===== src/rtl/game_pkg.sv =====
// Shared game types: round outcome reported by game_controller and the campaign sequencer state.
package game_pkg;

    typedef enum logic [1:0] {
        WAITING   = 2'd0,
        COUNTDOWN = 2'd1,
        SUCCESS   = 2'd2,
        FAILURE   = 2'd3
    } game_state_t;

    typedef enum logic {
        PLAYING = 1'b0,
        WON     = 1'b1
    } seq_state_t;

endpackage


===== src/rtl/state_edge_detect.sv =====
// Two-stage history of a state bus; hit is high for the one cycle where the bus has just become MATCH.
module state_edge_detect #(
    parameter int           W     = 2,
    parameter logic [W-1:0] MATCH = '0
) (
    input  logic         clk,
    input  logic         rst,
    input  logic [W-1:0] state_in,
    output logic         hit
);

    logic [W-1:0] h0_r;
    logic [W-1:0] h1_r;

    // History shift register; cleared to the idle encoding (all zeros)
    always_ff @(posedge clk) begin
        if (rst) begin
            h0_r <= '0;
            h1_r <= '0;
        end else begin
            h0_r <= state_in;
            h1_r <= h0_r;
        end
    end

    assign hit = (h0_r == MATCH) && (h1_r != MATCH);

endmodule


===== src/rtl/level_sequencer.sv =====
// Campaign/difficulty manager: advances level on each new SUCCESS, handles FAILURE, declares the win.
// Optional macro LEVEL_LIVES_EN enables the per-campaign lives budget (retry the level on failure).
module level_sequencer
    import game_pkg::*;
#(
    parameter int TIME_W       = 11,
    parameter int CNT_W        = 6,
    parameter int LVL_W        = 3,
    parameter int NUM_LEVELS   = 8,
    parameter int INIT_TIME    = 1500,
    parameter int TIME_STEP    = 100,
    parameter int MIN_TIME     = 500,
    parameter int INIT_BUTTONS = 6,
    parameter int BUTTON_STEP  = 1,
    parameter int MAX_BUTTONS  = 16,
    parameter int NUM_LIVES    = 3
) (
    input  logic                               clk,
    input  logic                               rst,
    input  logic                               start,
    input  game_state_t                        game_state,
    output logic [TIME_W-1:0]                  initial_time,
    output logic [CNT_W-1:0]                   button_count,
    output logic [LVL_W-1:0]                   level_num,
    output logic [$clog2(NUM_LIVES+1)-1:0]     lives_left,
    output logic                               level_up,
    output logic                               game_over,
    output logic                               campaign_won
);

    localparam int                 LIVES_W    = $clog2(NUM_LIVES + 1);
    localparam logic [TIME_W-1:0]  INIT_T     = TIME_W'(INIT_TIME);
    localparam logic [TIME_W-1:0]  STEP_T     = TIME_W'(TIME_STEP);
    localparam logic [TIME_W-1:0]  MIN_T      = TIME_W'(MIN_TIME);
    localparam logic [TIME_W-1:0]  FLOOR_T    = TIME_W'(MIN_TIME + TIME_STEP);
    localparam logic [CNT_W-1:0]   INIT_B     = CNT_W'(INIT_BUTTONS);
    localparam logic [CNT_W:0]     STEP_B     = (CNT_W+1)'(BUTTON_STEP);
    localparam logic [CNT_W:0]     MAX_B      = (CNT_W+1)'(MAX_BUTTONS);
    localparam logic [LVL_W-1:0]   LAST_LVL   = LVL_W'(NUM_LEVELS - 1);
    localparam logic [LIVES_W-1:0] FULL_LIVES = LIVES_W'(NUM_LIVES);

    seq_state_t          state_r;
    logic                succ_edge_s;
    logic                fail_edge_s;
    logic [TIME_W-1:0]   next_time_s;
    logic [CNT_W:0]      btn_sum_s;
    logic [CNT_W-1:0]    next_btn_s;

    state_edge_detect #(.W(2), .MATCH(SUCCESS)) u_succ_edge (
        .clk      (clk),
        .rst      (rst),
        .state_in (game_state),
        .hit      (succ_edge_s)
    );

    state_edge_detect #(.W(2), .MATCH(FAILURE)) u_fail_edge (
        .clk      (clk),
        .rst      (rst),
        .state_in (game_state),
        .hit      (fail_edge_s)
    );

    // Next-level difficulty: timer saturates at MIN_TIME, button count at MAX_BUTTONS (one extra bit for carry)
    always_comb begin
        next_time_s = MIN_T;
        if (initial_time >= FLOOR_T) begin
            next_time_s = initial_time - STEP_T;
        end else begin
            next_time_s = MIN_T;
        end
        btn_sum_s  = {1'b0, button_count} + STEP_B;
        next_btn_s = btn_sum_s[CNT_W-1:0];
        if (btn_sum_s > MAX_B) begin
            next_btn_s = MAX_B[CNT_W-1:0];
        end else begin
            next_btn_s = btn_sum_s[CNT_W-1:0];
        end
    end

`ifdef LEVEL_LIVES_EN
    localparam logic [LIVES_W-1:0] ONE_LIFE = LIVES_W'(1);
    logic [LIVES_W-1:0] lives_r;
    assign lives_left = lives_r;
`else
    assign lives_left = FULL_LIVES;
`endif

    // Campaign FSM with registered difficulty outputs and single-cycle event pulses
    always_ff @(posedge clk) begin
        if (rst) begin
            state_r      <= PLAYING;
            level_num    <= '0;
            initial_time <= INIT_T;
            button_count <= INIT_B;
`ifdef LEVEL_LIVES_EN
            lives_r      <= FULL_LIVES;
`endif
            level_up     <= 1'b0;
            game_over    <= 1'b0;
            campaign_won <= 1'b0;
        end else begin
            level_up  <= 1'b0;
            game_over <= 1'b0;
            case (state_r)
                PLAYING: begin
                    if (succ_edge_s) begin
                        if (level_num < LAST_LVL) begin
                            level_num    <= level_num + LVL_W'(1);
                            initial_time <= next_time_s;
                            button_count <= next_btn_s;
                            level_up     <= 1'b1;
                        end else begin
                            state_r      <= WON;
                            campaign_won <= 1'b1;
                        end
                    end else if (fail_edge_s) begin
`ifdef LEVEL_LIVES_EN
                        if (lives_r > ONE_LIFE) begin
                            lives_r <= lives_r - ONE_LIFE;
                        end else begin
                            lives_r      <= FULL_LIVES;
                            level_num    <= '0;
                            initial_time <= INIT_T;
                            button_count <= INIT_B;
                            game_over    <= 1'b1;
                        end
`else
                        level_num    <= '0;
                        initial_time <= INIT_T;
                        button_count <= INIT_B;
                        game_over    <= 1'b1;
`endif
                    end else begin
                        state_r <= PLAYING;
                    end
                end
                WON: begin
                    // Round edges are ignored here; only start leaves the won state
                    if (start) begin
                        state_r      <= PLAYING;
                        level_num    <= '0;
                        initial_time <= INIT_T;
                        button_count <= INIT_B;
`ifdef LEVEL_LIVES_EN
                        lives_r      <= FULL_LIVES;
`endif
                        campaign_won <= 1'b0;
                    end else begin
                        campaign_won <= 1'b1;
                    end
                end
                default: begin
                    state_r      <= PLAYING;
                    level_num    <= '0;
                    initial_time <= INIT_T;
                    button_count <= INIT_B;
                    campaign_won <= 1'b0;
                end
            endcase
        end
    end

endmodule


===== config.mk =====
export PLATFORM = ihp-sg13g2
export DESIGN_NAME = level_sequencer
export DESIGN_NICKNAME = d
export VERILOG_FILES = /design/src/rtl/game_pkg.sv /design/src/rtl/state_edge_detect.sv /design/src/rtl/level_sequencer.sv
export SDC_FILE = /design/constraint.sdc
export NUM_CORES = 1
export LEC_CHECK = 0
export BUFFER_PORTS_ARGS = -buffer_cell sg13g2_buf_2
export CAP_MARGIN = 20
export CORE_MARGIN = 35
export CORE_UTILIZATION = 51
export DETAILED_ROUTE_END_ITERATION = 7
export GPL_TIMING_DRIVEN = 0
export HOLD_SLACK_MARGIN = 0.02
export PLACE_DENSITY = 0.77
export SYNTH_ARGS = -nofsm -noshare
export SYNTH_HDL_FRONTEND = slang
export SYNTH_HIERARCHICAL = 1
export SYNTH_SLANG_ARGS = --single-unit

===== constraint.sdc =====
create_clock -name clk -period 2 [get_ports clk]
set_input_delay 0.4 -clock clk [delete_from_list [all_inputs] [get_ports clk]]
set_output_delay 0.4 -clock clk [all_outputs]
set_load 0.01 [all_outputs]

After elaboration in Yosys (flattened, before gate mapping)
Cells that the tools add are included.
- add/sub/neg operators: 3
- multiply operators: 0
- div/mod/pow operators: 0
- $lt $le $gt $ge: 3
- equal/unequal tests: 9
- shifts and indexed selects: 0
- muxes and demuxes: 26
- bitwise operators: 2
- reductions and logical operators: 6
- operators with widths (operator ; number):
    2-to-1 mux 11 bit ; 5
    2-to-1 mux 6 bit ; 5
    one-hot mux 11 bit (2 select lines) ; 1
    2-to-1 mux 3 bit ; 4
    one-hot mux 6 bit (2 select lines) ; 1
    greater-or-equal comparator 11 x 10 -> 1 bit, second input constant ; 1
    subtractor 11 x 7 -> 11 bit, second input constant ; 1
    inequality test 2 bit, second input constant ; 5
    adder 6 x 1 -> 7 bit, second input constant ; 1
    > comparator 7 x 5 -> 1 bit, second input constant ; 1
    2-to-1 mux 1 bit ; 7
    inequality test 3 bit, second input constant ; 2
    one-hot mux 3 bit (2 select lines) ; 1
    OR reduction 3 bit ; 2
    equality test 2 bit, second input constant ; 2
    one-hot mux 1 bit (2 select lines) ; 2
    adder 3 x 1 -> 3 bit, second input constant ; 1
    < comparator 3 bit, second input constant ; 1
    AND reduction 3 bit ; 1
    logical AND 1 bit ; 2
    inverter 1 bit ; 2
    AND reduction 2 bit ; 1
- register bits after elaboration: 28
- latch bits: 0
- memory bits (writable): 0
- memory bits (read-only): 0
- input port bits: 5
- output and inout port bits: 25
- logic and storage cells: 58
- memories: 0

Depth between registers and ports, before layout
Gate-level depths: netlist (run 1).
- depth in word-level cells: 6
- depth in mapped cells: 9
- depth with buffers taken out: 7

By module
Netlist (run 1), hierarchy kept.
- modules (own cells, without submodules) (module ; instances ; cells each ; area each (um^2) ; sequential area each (um^2)):
    level_sequencer ; 1 ; 123 ; 1979.5 ; 1028.8
    state_edge_detect (u_succ_edge) ; 1 ; 12 ; 268.5 ; 196.0
    state_edge_detect (u_fail_edge) ; 1 ; 11 ; 264.9 ; 196.0

Least setup slack after synthesis (run 1)
No wires, ideal clock.
- kind: reg2reg
- start point: register u_succ_edge.h0_r[0]
- end point: register initial_time[10]
- library setup time: 0.119 ns
- arrival: 1.003 ns
- required time: 1.881 ns
- path slack: 0.878 ns
- cell stages (with the launch flop): 9
- path buffers: 1
- period minus slack after synthesis: 1.122 ns
- path through: dfrbpq_1 nand2b_1 a21oi_2 and4_1 a221oi_1 buf_2 nand3_1 or2_1 a21o_1
- cells in the longest elaborated chain, start to end: 4
- elaborated cells between the ends (all ways): 9
- classes of those cells: 4 x eq/ne; 2 x mux; 3 x reduce/logical
- RTL lines (what ; line ; text):
    start, declared ; state_edge_detect.sv:12 ; logic [W-1:0] h0_r;
    start signal, assigned ; state_edge_detect.sv:21 ; h0_r <= state_in;
    equality test 2 bit * ; state_edge_detect.sv:26 ; assign hit = (h0_r == MATCH) && (h1_r != MATCH);
    logical AND 1 bit * ; state_edge_detect.sv:26 ;
    net succ_edge_s ; level_sequencer.sv:43 ; logic succ_edge_s;
    inequality test 3 bit (no line) or 2-to-1 mux 11 bit (tied branches) ; - ;
    AND reduction 3 bit (no line) or one-hot mux 11 bit (2 select lines) (tied branches) ; - ;
    end signal, assigned ; level_sequencer.sv:109 ; initial_time <= next_time_s;
    end, declared ; level_sequencer.sv:22 ; output logic [TIME_W-1:0] initial_time,
The timed path passes the listed nets; every way through them passes the cells marked *.
A chain may end at the register's enable or synchronous reset.

Worst setup path in the final report (run 1)
- start point: register u_succ_edge.h0_r[0]
- end point: register initial_time[8]
Same word-level chain as after synthesis.

==> Implementation_results.wiki, run 1 <==
{| class="wikitable"
! Metric !! Value
|-
| Buffers on Ports || 24
|-
| Congestion Overflow GR || 0
|-
| Final critical-path setup slack || 0.506 ns
|-
| Power density relative to cell area || 375 nW/um2
|-
| Clock transition at the register clock pins on the worst setup and hold paths after CTS || 0.04 ns
|-
| Critical path required time || 2.09 ns
|-
| Ratio of cells with drive above 1 in the final layout || 18.1%
|-
| Number of global-route vias before repair || 1164
|-
| Post-route DRC || 0
|-
| Register bit total from synthesis || 29
|-
| Number of max-cap violations || 0
|-
| Number of fill cells || 220
|-
| Pin count of the biggest net entering global routing || 9
|-
| Tap cell count || 0
|-
| Wire length of the first global-routing pass || 7470 um
|-
| Warnings from Yosys || 5
|-
| Final number of hold-violating endpoints || 0
|-
| Post-synth design cell area || 2510 um2
|-
| First-iteration detailed-routing DRC count || 58
|-
| # IOs || 30
|-
| Vias post-DR || 1111
|-
| Clk sinks || 29
|-
| Actual slew at the worst max-slew pin || roughly 0.29 ns
|-
| Crit end category || flip-flop
|-
| Cell at the root of the clock tree || buf_4
|-
| Worst Skew || 0.00667 ns
|-
| Buf+Inv Stages, Crit Path || 3
|-
| Antenna fix cells || 0
|-
| RSZ-0062 raised after global routing || false
|-
| Maximum cell stage delay along the critical path || between 0.15 and 0.2 ns
|-
| Insertion delay of the later-clocked pin in the worst-skew pair || roughly 0.22 ns
|-
| Remaining number of nets flagged by the antenna check after routing || 0
|-
| Height of the chip || 140 um
|-
| Max-fanout violation count || 0
|-
| Leak pwr || a little over 100 nW
|-
| Setup TNS || 0 ns
|-
| Slew Limit Fails || 0
|-
| Total wire length after detailed routing || 4760 um
|-
| Standard-cell rows || 17
|-
| Critical Path Source Type || flip-flop
|-
| Worst Path Class, Setup || reg -> reg
|-
| Half-perimeter wire length after placement || 3830 um
|-
| Area growth, synth to finish || 24.0%
|-
| Via density per instance || 5.17
|-
| Resize count post-CTS || 0
|-
| Cell type group with the largest total delay on the critical path || simple AND/OR/NAND/NOR gates
|-
| CP Cell Sequence || nand2b_1 -> a21oi_2 -> nor2_1 -> a221oi_1 -> buf_2 -> buf_8 -> buf_1 -> nand3b_1 -> nand2_1 -> nand3_1
|-
| Maximum fanout encountered on the critical timing path || 8
|-
| Cell count after synthesis || 146
|-
| Worst relative slew slack || 88.2%
|-
| Starting density of the core || between 50 and 60%
|-
| Run status || complete, no violations
|-
| Chip width || 140 um
|-
| Synthesized area per cell || approximately 17 um2
|-
| Area of the die || 19700 um2
|-
| Buffer count from post-CTS setup fixing || 0
|-
| Time the worst path needs with I/O delays and setup || between 1 and 1.5 ns
|-
| Setup violators final || 0
|-
| Floorplan core area || 4500 um2
|-
| Clock buffer count from CTS || 9
|-
| Sequential fraction of the synthesis area || 56.5%
|-
| Global placement routability congestion || 0.514
|-
| Achievable Freq || approximately 0.67 GHz
|-
| Wirelength per Cell || 22.2 um
|-
| Initial antenna violation count || 0
|-
| Number of nets in the final layout || 219
|-
| Depth of the CTS H-tree || 3
|-
| Worst ir drop on vdd || ~10000 uV
|-
| Critical-path cell with the highest stage delay || buf_1
|-
| Total track usage || ~3.5%
|-
| Hold buffer count at CTS || 0
|-
| Worst Setup Slack post-DPL || 0.525 ns
|-
| Number of unique standard cell types used by synthesis || 31
|-
| TritonCTS clock tree || done
|-
| Worst-case clock buffer depth || 2
|-
| Iteration count of the initial detailed-routing pass || 4
|-
| Final Cycle Share || 74.7%
|-
| Final standard cell utilization of the core || 69.2%
|-
| Arrival time of the worst setup path || around 1.6 ns
|-
| Worst min path class || reg -> reg
|}
worst paths after layout:
check,end,cells after the start,slack (ns),from
setup / recovery,initial_time[8]$_SDFFE_PP1P_,10,0.51,u_succ_edge/h0_r[0]$_SDFF_PP0_
hold / removal,u_succ_edge/h1_r[0]$_SDFF_PP0_,1,0.27,u_succ_edge/h0_r[0]$_SDFF_PP0_
setup reg to reg,initial_time[8]$_SDFFE_PP1P_,10,0.51,u_succ_edge/h0_r[0]$_SDFF_PP0_
hold reg to reg,u_succ_edge/h1_r[0]$_SDFF_PP0_,1,0.27,u_succ_edge/h0_r[0]$_SDFF_PP0_
stage by stage:
step	std cells	total power [mW]	hold slack (ns)	instance area, um2
detailed placement	203	0.866	0.267	2970
finish	215	1.17	0.275	3120
global placement	200	0.862	0.257	2950
global route	215	1.21	0.288	3120
CTS	215	1.17	0.277	3120
floorplan	176	0.841	0.251	2730
logic make-up after synthesis:
family / synth area share, %
other: 1.16
xor gates and xnor gates: 3.47
AOI/OAI and AO/OA: 10.3
DFF: 56.5
buffers and inverters: 4.98
and+or+nand+nor: 23.6
final cells by class:
cell class	instances	area (um2)	share of cell area, %
multi-input cells	96	938	30.1
clock buffers	9	131	4.19
repair buffers	27	240	7.68
inverters	9	49.0	1.57
flip-flops and latches	29	1420	45.6
clock inverters	3	16.3	0.524
tie cells	34	247	7.92
plain buffers	8	76.2	2.44
worst reg2reg max path: cells and delay by family, from the launching register on:
family / cells / stage delay (ns)
AOI/OAI and AO/OA: 2 / 0.25
and+or+nand+nor: 5 / 0.49
DFF: 1 / 0.18
buffers and inverters: 3 / 0.44
per-layer routing:
metal / vias to the layer above / track usage, % / wire length [um]
Metal5: - / 0 / 0
Metal4: 0 / 0 / 154
Metal3: 28 / 5.61 / 2110
Metal2: 473 / 8.76 / 2500
Metal1: 610 / - / -
cells in the mapped netlist:
cell type,count,share of area [%]
nand3b_1,1,0.51
nand2_1,13,3.8
tielo,1,0.29
nand3_1,11,4.0
or2_1,3,1.1
inv_1,9,1.9
and2_1,3,1.1
dfrbpq_1,29,57
nand2b_1,2,0.72
nor2_1,11,3.2
xnor2_1,3,1.7
nand2_2,1,0.43
nor3_1,4,1.4
tiehi,3,0.87
o21ai_1,6,2.2
xor2_1,3,1.7
a21oi_1,9,3.2
nor2b_2,1,0.51
a21o_1,3,1.5
and4_1,2,1.2
or4_1,1,0.58
buf_1,6,1.7
a21oi_2,2,1.2
buf_8,1,0.94
and3_1,1,0.51
nor2b_1,9,3.2
nor4_1,1,0.43
or3_1,2,1.0
buf_2,1,0.36
a221oi_1,3,1.7
a22oi_1,1,0.43
report_power, final:
group	switching [mW]	total, mW	internal [mW]
sequential	0.0101	0.790	0.780
combinational	0.0412	0.0697	0.0285
clock	0.140	0.309	0.169
placed cells by master, fill, tap and decap left out, types with 2 or more instances in the layout:
cell type and count:
or3_1 2, nand3_1 11, a21oi_2 2, a21o_1 3, nor2_1 11, nor2b_1 9
or2_1 3, a21oi_1 9, tielo 3, dfrbpq_1 29, tiehi 31, nand2_1 13
xor2_1 3, nand2b_1 2, buf_2 25, inv_1 12, nor3_1 4, and4_1 2
a221oi_1 3, and2_1 3, buf_4 9, o21ai_1 6, buf_1 9, xnor2_1 3
state kept, by name, indices dropped and copies added (netlist names):
name,flops
level_num,3
level_up,1
u_succ_edge/h1_r,2
campaign_won,1
button_count,5
state_r,1
game_over,1
u_fail_edge/h0_r,2
u_succ_edge/h0_r,2
initial_time,9
u_fail_edge/h1_r,2
Power figures use the tool's default switching activity.
==> run 2, diff against run 1 <==
==> constraint.sdc (replaced) <==
create_clock -name clk -period 1.5 [get_ports clk]
set_input_delay 0.3 -clock clk [delete_from_list [all_inputs] [get_ports clk]]
set_output_delay 0.3 -clock clk [all_outputs]
set_load 0.01 [all_outputs]
==> run 2 against run 1 <==
Combinational power up 36%. Core utilization grew 0.36 points. Maximum frequency increased by 9.1%. Sequential share of layout area fell by 0.24 points. Cell area grew 0.52%. Highest routed layer is now Metal5.
==> Implementation_results.wiki, run 2 (synthesized netlist as in run 1, its figures left out) <==
{| class="wikitable"
! Metric !! Value
|-
| Run status || complete, no violations
|-
| # IOs || 30 (unchanged)
|-
| Post-route DRC || 0 (unchanged)
|-
| Number of nets in the final layout || 221 (+0.91%)
|-
| Standard-cell rows || 17 (unchanged)
|-
| Pin count of the biggest net entering global routing || 9 (unchanged)
|-
| Critical Path Source Type || flip-flop
|-
| Worst min path class || in -> reg
|-
| RR Startpoint || u_succ_edge/h0_r[0]$_SDFF_PP0_
|-
| TritonCTS clock tree || done
|-
| Final Cycle Share || 91.3% (+17 points)
|-
| Max-fanout violation count || 0 (unchanged)
|-
| Actual slew at the worst max-slew pin || 0.298 ns (+0.00290 ns)
|-
| Startpoint of the tightest hold check path || rst
|-
| Global placement routability congestion || 0.514 (unchanged)
|-
| Largest registers ranked by flip-flop count || initial_time (9), button_count (5), level_num (3)
|-
| Congestion Overflow GR || 0 (unchanged)
|-
| Height of the chip || 140 um (unchanged)
|-
| Worst-case clock buffer depth || 2 (unchanged)
|-
| Starting density of the core || 55.8% (unchanged)
|-
| Area growth, synth to finish || 24.7%
|-
| Worst Skew || 0.00716 ns (+0.000489 ns)
|-
| Reg with most FFs || initial_time
|-
| Slew Limit Fails || 0 (unchanged)
|-
| Via density per instance || 5.14 (-0.56%)
|-
| Achievable Freq || 0.731 GHz (+9.1%)
|-
| Worst Path Class, Setup || reg -> reg
|-
| Iteration count of the initial detailed-routing pass || 4 (unchanged)
|-
| Worst setup path start || u_succ_edge/h0_r[0]$_SDFF_PP0_
|-
| Most common cell after layout, fill and taps aside || tiehi
|-
| Post-layout power || 1.56 mW (+33%)
|-
| Highest-count cells in the layout ignoring fill and taps || 31 x tiehi, 29 x dfrbpq_1, 26 x buf_2
|-
| Chip width || 140 um (unchanged)
|-
| Setup TNS || 0 ns (unchanged)
|-
| Cell at the root of the clock tree || buf_4
|-
| Crit end category || flip-flop
|-
| Remaining number of nets flagged by the antenna check after routing || 0 (unchanged)
|-
| Worst relative slew slack || 88.1% (-0.12 points)
|-
| Tap cell count || 0 (unchanged)
|-
| Total track usage || 3.51% (unchanged)
|-
| Clk sinks || 29 (unchanged)
|-
| Insertion delay of the later-clocked pin in the worst-skew pair || 0.22 ns (about the same)
|-
| Wirelength per Cell || 22.1 um (-0.38%)
|-
| Number of fill cells || 217 (-1.4%)
|-
| Number of max-cap violations || 0 (unchanged)
|-
| Half-perimeter wire length after placement || 3830 um (unchanged)
|-
| Wire length of the first global-routing pass || 7470 um (unchanged)
|-
| Critical path required time || 1.60 ns (-0.49 ns)
|-
| First-iteration detailed-routing DRC count || 64 (+10%)
|-
| Depth of the CTS H-tree || 3 (unchanged)
|-
| Floorplan core area || 4500 um2 (unchanged)
|-
| Arrival time of the worst setup path || 1.47 ns (-0.11 ns)
|-
| Clock transition at the register clock pins on the worst setup and hold paths after CTS || 0.04 ns (about the same)
|-
| Number of global-route vias before repair || 1164 (unchanged)
|-
| Initial antenna violation count || 0 (unchanged)
|-
| Leak pwr || 101 nW (-0.48%)
|-
| RSZ-0062 raised after global routing || false
|-
| Ratio of cells with drive above 1 in the final layout || 18.4% (+0.29 points)
|-
| Vias post-DR || 1115 (+0.36%)
|-
| Maximum fanout encountered on the critical timing path || 6 (-2)
|-
| Worst ir drop on vdd || 13900 uV (+33%)
|-
| Max reg flops || 9 (unchanged)
|-
| Setup violators final || 0 (unchanged)
|-
| Time the worst path needs with I/O delays and setup || 1.37 ns (-0.125 ns)
|-
| Clock buffer count from CTS || 9 (unchanged)
|-
| Buffers on Ports || 24 (unchanged)
|-
| Antenna fix cells || 0 (unchanged)
|-
| Area of the die || 19700 um2 (unchanged)
|-
| Count of placed standard cells in the final layout, fillers left out || 217 (+0.93%)
|-
| Final number of hold-violating endpoints || 0 (unchanged)
|-
| Power density relative to cell area || 498 nW/um2 (+33%)
|-
| Total placed cells including tap cells || 203 (unchanged)
|-
| Total wire length after detailed routing || 4790 um (+0.55%)
|}
[run 2: changes by cell type in the layout (fill, tap and decap cells not counted), sizes merged]
cell  delta
buf      +2
[run 2: cell type report]
cell class | instances | area, um2 | area share [%]
multi-input combinational | 96 | 938 | 29.9
timing repair buffer | 29 | 256 | 8.16
tie | 34 | 247 | 7.87
inverter | 9 | 49.0 | 1.56
buffer | 8 | 76.2 | 2.43
clock buffer | 9 | 131 | 4.17
clock inverter | 3 | 16.3 | 0.521
sequential | 29 | 1420 | 45.3
[run 2: path summary, 6_finish.rpt]
check	endpoint	slack (ns)	cells past startpoint
worst max-delay path	initial_time[9]$_SDFFE_PP0P_	0.13	9
worst min-delay path	u_succ_edge/h1_r[1]$_SDFF_PP0_	0.20	2
worst max register to register	initial_time[9]$_SDFFE_PP0P_	0.13	9
worst min register to register	u_succ_edge/h1_r[0]$_SDFF_PP0_	0.27	1
[run 2: per-layer routing]
metal / up-vias / global-route usage (%) / wire, um
Metal5: - / 0 / 1
Metal3: 31 / 5.61 / 2090
Metal2: 468 / 8.76 / 2540
Metal1: 614 / - / -
Metal4: 2 / 0 / 151
[run 2: worst max-delay path, cell delays in order, from the launching register on]
cell	delay, ns
dfrbpq_1	0.18
nand2b_1	0.10
a21oi_2	0.12
and4_1	0.20
a221oi_1	0.08
buf_2	0.11
buf_1	0.11
o21ai_1	0.05
nor2b_2	0.19
and2_1	0.11
[run 2: repair_timing]
| item | 4_1_cts | 5_1_grt |
|---|---|---|
| endpoints found under the setup margin | 0 | 7 |
| resized for setup | 0 | 1 |
| setup buffers | 0 | 2 |
| hold buffers | 0 | 0 |
[run 2: per-stage QoR]
step | worst slack, ns | hold slack, ns | area, um2 | utilization [%]
after floorplan | 0.378 | 0.251 | 2730 | -
after global placement | 0.263 | 0.257 | 2950 | 65.5
after detailed placement | 0.0384 | 0.267 | 2970 | 66.0
after CTS | 0.0245 | 0.196 | 3120 | 69.2
after global routing | 0.0213 | 0.194 | 3130 | 69.6
final | 0.131 | 0.204 | 3130 | 69.6
[run 2: where the power goes]
| group | internal (mW) | total, mW | switching [mW] |
|---|---|---|---|
| sequential | 1.04 | 1.05 | 0.0135 |
| clock | 0.225 | 0.411 | 0.186 |
| combinational | 0.0395 | 0.0947 | 0.0552 |
| total | 1.30 | 1.56 | 0.255 |
==> run 3, diff against run 2 <==
--- a/config.mk
+++ b/config.mk
@@ -13,7 +13,7 @@
 export GPL_TIMING_DRIVEN = 0
 export HOLD_SLACK_MARGIN = 0.02
 export PLACE_DENSITY = 0.77
+export SKIP_LAST_GASP = 1
 export SYNTH_ARGS = -nofsm -noshare
 export SYNTH_HDL_FRONTEND = slang
-export SYNTH_HIERARCHICAL = 1
 export SYNTH_SLANG_ARGS = --single-unit
==> run 3 against run 2 <==
Global-route usage increased by 0.11 points. Cell area decreased by 6.7%. Die area decreased by 2.3%. Cell count decreased by 2.3%. Largest cell class unchanged. Clock skew increased by 0.0041 ns. Sequential share of layout area decreased by 3.5 points. Register-to-register slack got worse by 0.06 ns. Critical path depth decreased by 1. Maximum frequency decreased by 4.2%. Total power decreased by 22%. Synthesized area decreased by 4.5%. Via count increased by 6.9%. Critical endpoint is now initial_time[5]$_SDFFE_PP0P_.
==> Implementation_results.wiki, run 3 <==
{| class="wikitable"
! Metric !! Value
|-
| Worst Setup Slack post-DPL || 0.0402 ns (+0.00182 ns)
|-
| Reg with most FFs || initial_time
|-
| Total placed cells including tap cells || 203 (unchanged)
|-
| Final critical-path setup slack || 0.0719 ns (-0.0593 ns)
|-
| Final Cycle Share || 95.2% (+4.0 points)
|-
| Post-route DRC || 0 (unchanged)
|-
| Initial antenna violation count || 0 (unchanged)
|-
| Number of global-route vias before repair || 1181 (+1.5%)
|-
| Sequential fraction of the synthesis area || 51.1% (-5.5 points)
|-
| Largest registers ranked by flip-flop count || initial_time (9), button_count (5), level_num (3)
|-
| Half-perimeter wire length after placement || 4150 um (+8.4%)
|-
| Worst Path Class, Setup || reg -> reg
|-
| Arrival time of the worst setup path || 1.51 ns (+0.04 ns)
|-
| Critical path required time || 1.58 ns (-0.02 ns)
|-
| Pin count of the biggest net entering global routing || 9 (unchanged)
|-
| Worst min path class || in -> reg
|-
| Worst-case clock buffer depth || 2 (unchanged)
|-
| RSZ-0062 raised after global routing || true
|-
| Total track usage || 3.62% (+0.11 points)
|-
| Number of nets in the final layout || 216 (-2.3%)
|-
| Clk sinks || 25 (-14%)
|-
| Worst ir drop on vdd || 4580 uV (-67%)
|-
| Insertion delay of the later-clocked pin in the worst-skew pair || 0.21 ns (about the same)
|-
| Via density per instance || 5.62 (+9.4%)
|-
| Most common cell after layout, fill and taps aside || buf_2
|-
| Post-synth design cell area || 2400 um2 (-4.5%)
|-
| Clock transition at the register clock pins on the worst setup and hold paths after CTS || 0.08 ns (+0.04 ns)
|-
| Critical Path Source Type || flip-flop
|-
| Synthesized area per cell || 16.4 um2 (-4.5%)
|-
| Highest-count cells in the layout ignoring fill and taps || 29 x buf_2, 27 x tiehi, 25 x dfrbpq_1
|-
| Number of fill cells || 233 (+7.4%)
|-
| Time the worst path needs with I/O delays and setup || 1.43 ns (+0.0593 ns)
|-
| Run status || complete, no violations
|-
| Count of cells along the worst hold path || 2 (unchanged)
|-
| Buffers on Ports || 24 (unchanged)
|-
| Starting density of the core || 54.8% (-1.0 points)
|-
| Area growth, synth to finish || 21.9%
|-
| Vias post-DR || 1192 (+6.9%)
|-
| Antenna fix cells || 0 (unchanged)
|-
| Placement Cell Area || 2860 um2 (-3.8%)
|-
| Wire length of the first global-routing pass || 7860 um (+5.1%)
|-
| Fin area || 2920 um2 (-6.7%)
|-
| TritonCTS clock tree || done
|-
| Tap cell count || 0 (unchanged)
|-
| Achievable Freq || 0.700 GHz (-4.2%)
|-
| Clock buffer count from CTS || 5 (-4)
|-
| First-iteration detailed-routing DRC count || 58 (-9.4%)
|-
| Height of the chip || 139 um (-1.2%)
|-
| Register bit total from synthesis || 25 (-14%)
|-
| Cell with the most instances after synthesis || dfrbpq_1
|-
| Cell count after synthesis || 146 (unchanged)
|-
| Worst Hold Slack || 0.227 ns (+0.0230 ns)
|-
| Area share of the largest cell type after synthesis || 51.1% (-5.5 points)
|-
| Count of placed standard cells in the final layout, fillers left out || 212 (-2.3%)
|-
| RR Startpoint || level_num[0]$_SDFFE_PP0P_
|-
| Floorplan core area || 4380 um2 (-2.7%)
|-
| Max reg flops || 9 (unchanged)
|-
| Cell type contributing the most total cell area after synthesis || dfrbpq_1
|-
| Depth of the CTS H-tree || 2 (-1)
|-
| Cell types occupying the most area after synthesis || dfrbpq_1 51%, nor2_1 5.1%, a21oi_1 4.9%
|-
| Total wire length after detailed routing || 5130 um (+7.0%)
|-
| Reg-to-Reg End || initial_time[5]$_SDFFE_PP0P_
|-
| Power density relative to cell area || 416 nW/um2 (-16%)
|-
| Warnings from Yosys || 1 (-4)
|-
| Wirelength per Cell || 24.2 um (+9.5%)
|-
| Max-fanout violation count || 0 (unchanged)
|-
| Maximum fanout encountered on the critical timing path || 8 (+2)
|-
| Number of max-cap violations || 0 (unchanged)
|-
| Number of unique standard cell types used by synthesis || 31 (unchanged)
|-
| Leak pwr || 102 nW (+1.1%)
|-
| Startpoint of the tightest hold check path || game_state[1]
|-
| Slew Limit Fails || 0 (unchanged)
|-
| Worst relative slew slack || 88.4% (+0.27 points)
|-
| Final number of hold-violating endpoints || 0 (unchanged)
|-
| Area of the die || 19200 um2 (-2.3%)
|-
| Congestion Overflow GR || 0 (unchanged)
|-
| Resize count post-CTS || 0 (unchanged)
|-
| Worst Skew || 0.0112 ns (+0.00407 ns)
|-
| Setup violators final || 0 (unchanged)
|-
| Crit end category || flip-flop
|-
| Actual slew at the worst max-slew pin || 0.291 ns (-0.00683 ns)
|-
| Worst reg2reg path depth || 8 (-1)
|-
| Iteration count of the initial detailed-routing pass || 4 (unchanged)
|-
| Chip width || 139 um (-1.2%)
|-
| Cell at the root of the clock tree || buf_2
|-
| End of the worst hold path || u_fail_edge.h0_r[1]$_SDFF_PP0_
|-
| Standard-cell rows || 17 (unchanged)
|-
| Leading cell types by count after synthesis || 25 x dfrbpq_1, 17 x nor2_1, 13 x a21oi_1
|-
| Remaining number of nets flagged by the antenna check after routing || 0 (unchanged)
|-
| Setup slack of the most critical reg-to-reg path || 0.07 ns (-0.06 ns)
|-
| Buffer count from post-CTS setup fixing || 0 (unchanged)
|-
| # IOs || 30 (unchanged)
|-
| Commonest register cell after synthesis || dfrbpq_1
|-
| Ratio of cells with drive above 1 in the final layout || 17.0% (-1.5 points)
|-
| Global placement routability congestion || 0.507 (-1.3%)
|-
| Hold buffer count at CTS || 0 (unchanged)
|}
==> run 3: how the worst max path moves through the flow <==
stage                                          from                           end  slack (ns)  depth (start not counted)
final                     level_num[0]$_SDFFE_PP0P_  initial_time[5]$_SDFFE_PP0P_        0.07                          8
after global routing      level_num[0]$_SDFFE_PP0P_  initial_time[5]$_SDFFE_PP0P_       -0.02                          8
after CTS                 level_num[0]$_SDFFE_PP0P_  initial_time[9]$_SDFFE_PP0P_       0.007                          7
after detailed placement  level_num[0]$_SDFFE_PP0P_  initial_time[9]$_SDFFE_PP0P_        0.04                          7
after global placement    level_num[0]$_SDFFE_PP0P_  initial_time[2]$_SDFFE_PP1P_        0.39                          6
after floorplan           level_num[0]$_SDFFE_PP0P_  initial_time[9]$_SDFFE_PP0P_        0.45                          6
==> run 3: layout make-up <==
type / instances / area [um2] / area share [%]
flip-flops and latches: 25 / 1220 / 41.9
multi-input cells: 101 / 1000 / 34.3
repair buffers: 30 / 261 / 8.93
tie cells: 30 / 218 / 7.44
plain buffers: 10 / 112 / 3.85
clock buffers: 5 / 45.4 / 1.55
inverters: 8 / 43.5 / 1.49
clock inverters: 3 / 16.3 / 0.558
==> run 3: critical path, cell delays in order, from the launching register on <==
cell	delay (ns)
dfrbpq_1	0.26
and3_2	0.20
a221oi_1	0.11
buf_1	0.10
a21oi_2	0.13
buf_8	0.11
buf_1	0.17
a22oi_1	0.12
o21ai_1	0.09
==> run 3: per-stage QoR <==
| step | setup TNS, ns | utilization [%] | total power [mW] |
|---|---|---|---|
| after global placement | 0 | 64.4 | 1.01 |
| after CTS | 0 | 66.6 | 1.22 |
| after detailed placement | 0 | 65.2 | 1.01 |
| after global routing | -0.0236 | 66.8 | 1.25 |
| final | 0 | 66.8 | 1.22 |
| after floorplan | 0 | - | 0.977 |
==> run 3: logic make-up after synthesis <==
logic type	after synthesis	synth area share, %
AND/OR/NAND/NOR	59	23.1
AO/OA/AOI/OAI	40	17.3
flip-flops	25	51.1
buffers and inverters	18	6.51
other	2	0.605
XOR/XNOR	1	0.605
multiplexers	1	0.756
==> run 3: power breakdown <==
| group | internal (mW) | switching (mW) |
|---|---|---|
| sequential | 0.882 | 0.0149 |
| combinational | 0.0412 | 0.0598 |
| clock | 0.0732 | 0.146 |
==> run 3: per-layer routing <==
| layer | GRT usage, % | routed length [um] | up-vias |
|---|---|---|---|
| Metal5 | 0 | 0 | - |
| Metal4 | 0 | 162 | 0 |
| Metal3 | 5.46 | 2160 | 40 |
| Metal2 | 9.40 | 2810 | 525 |
| Metal1 | - | - | 627 |
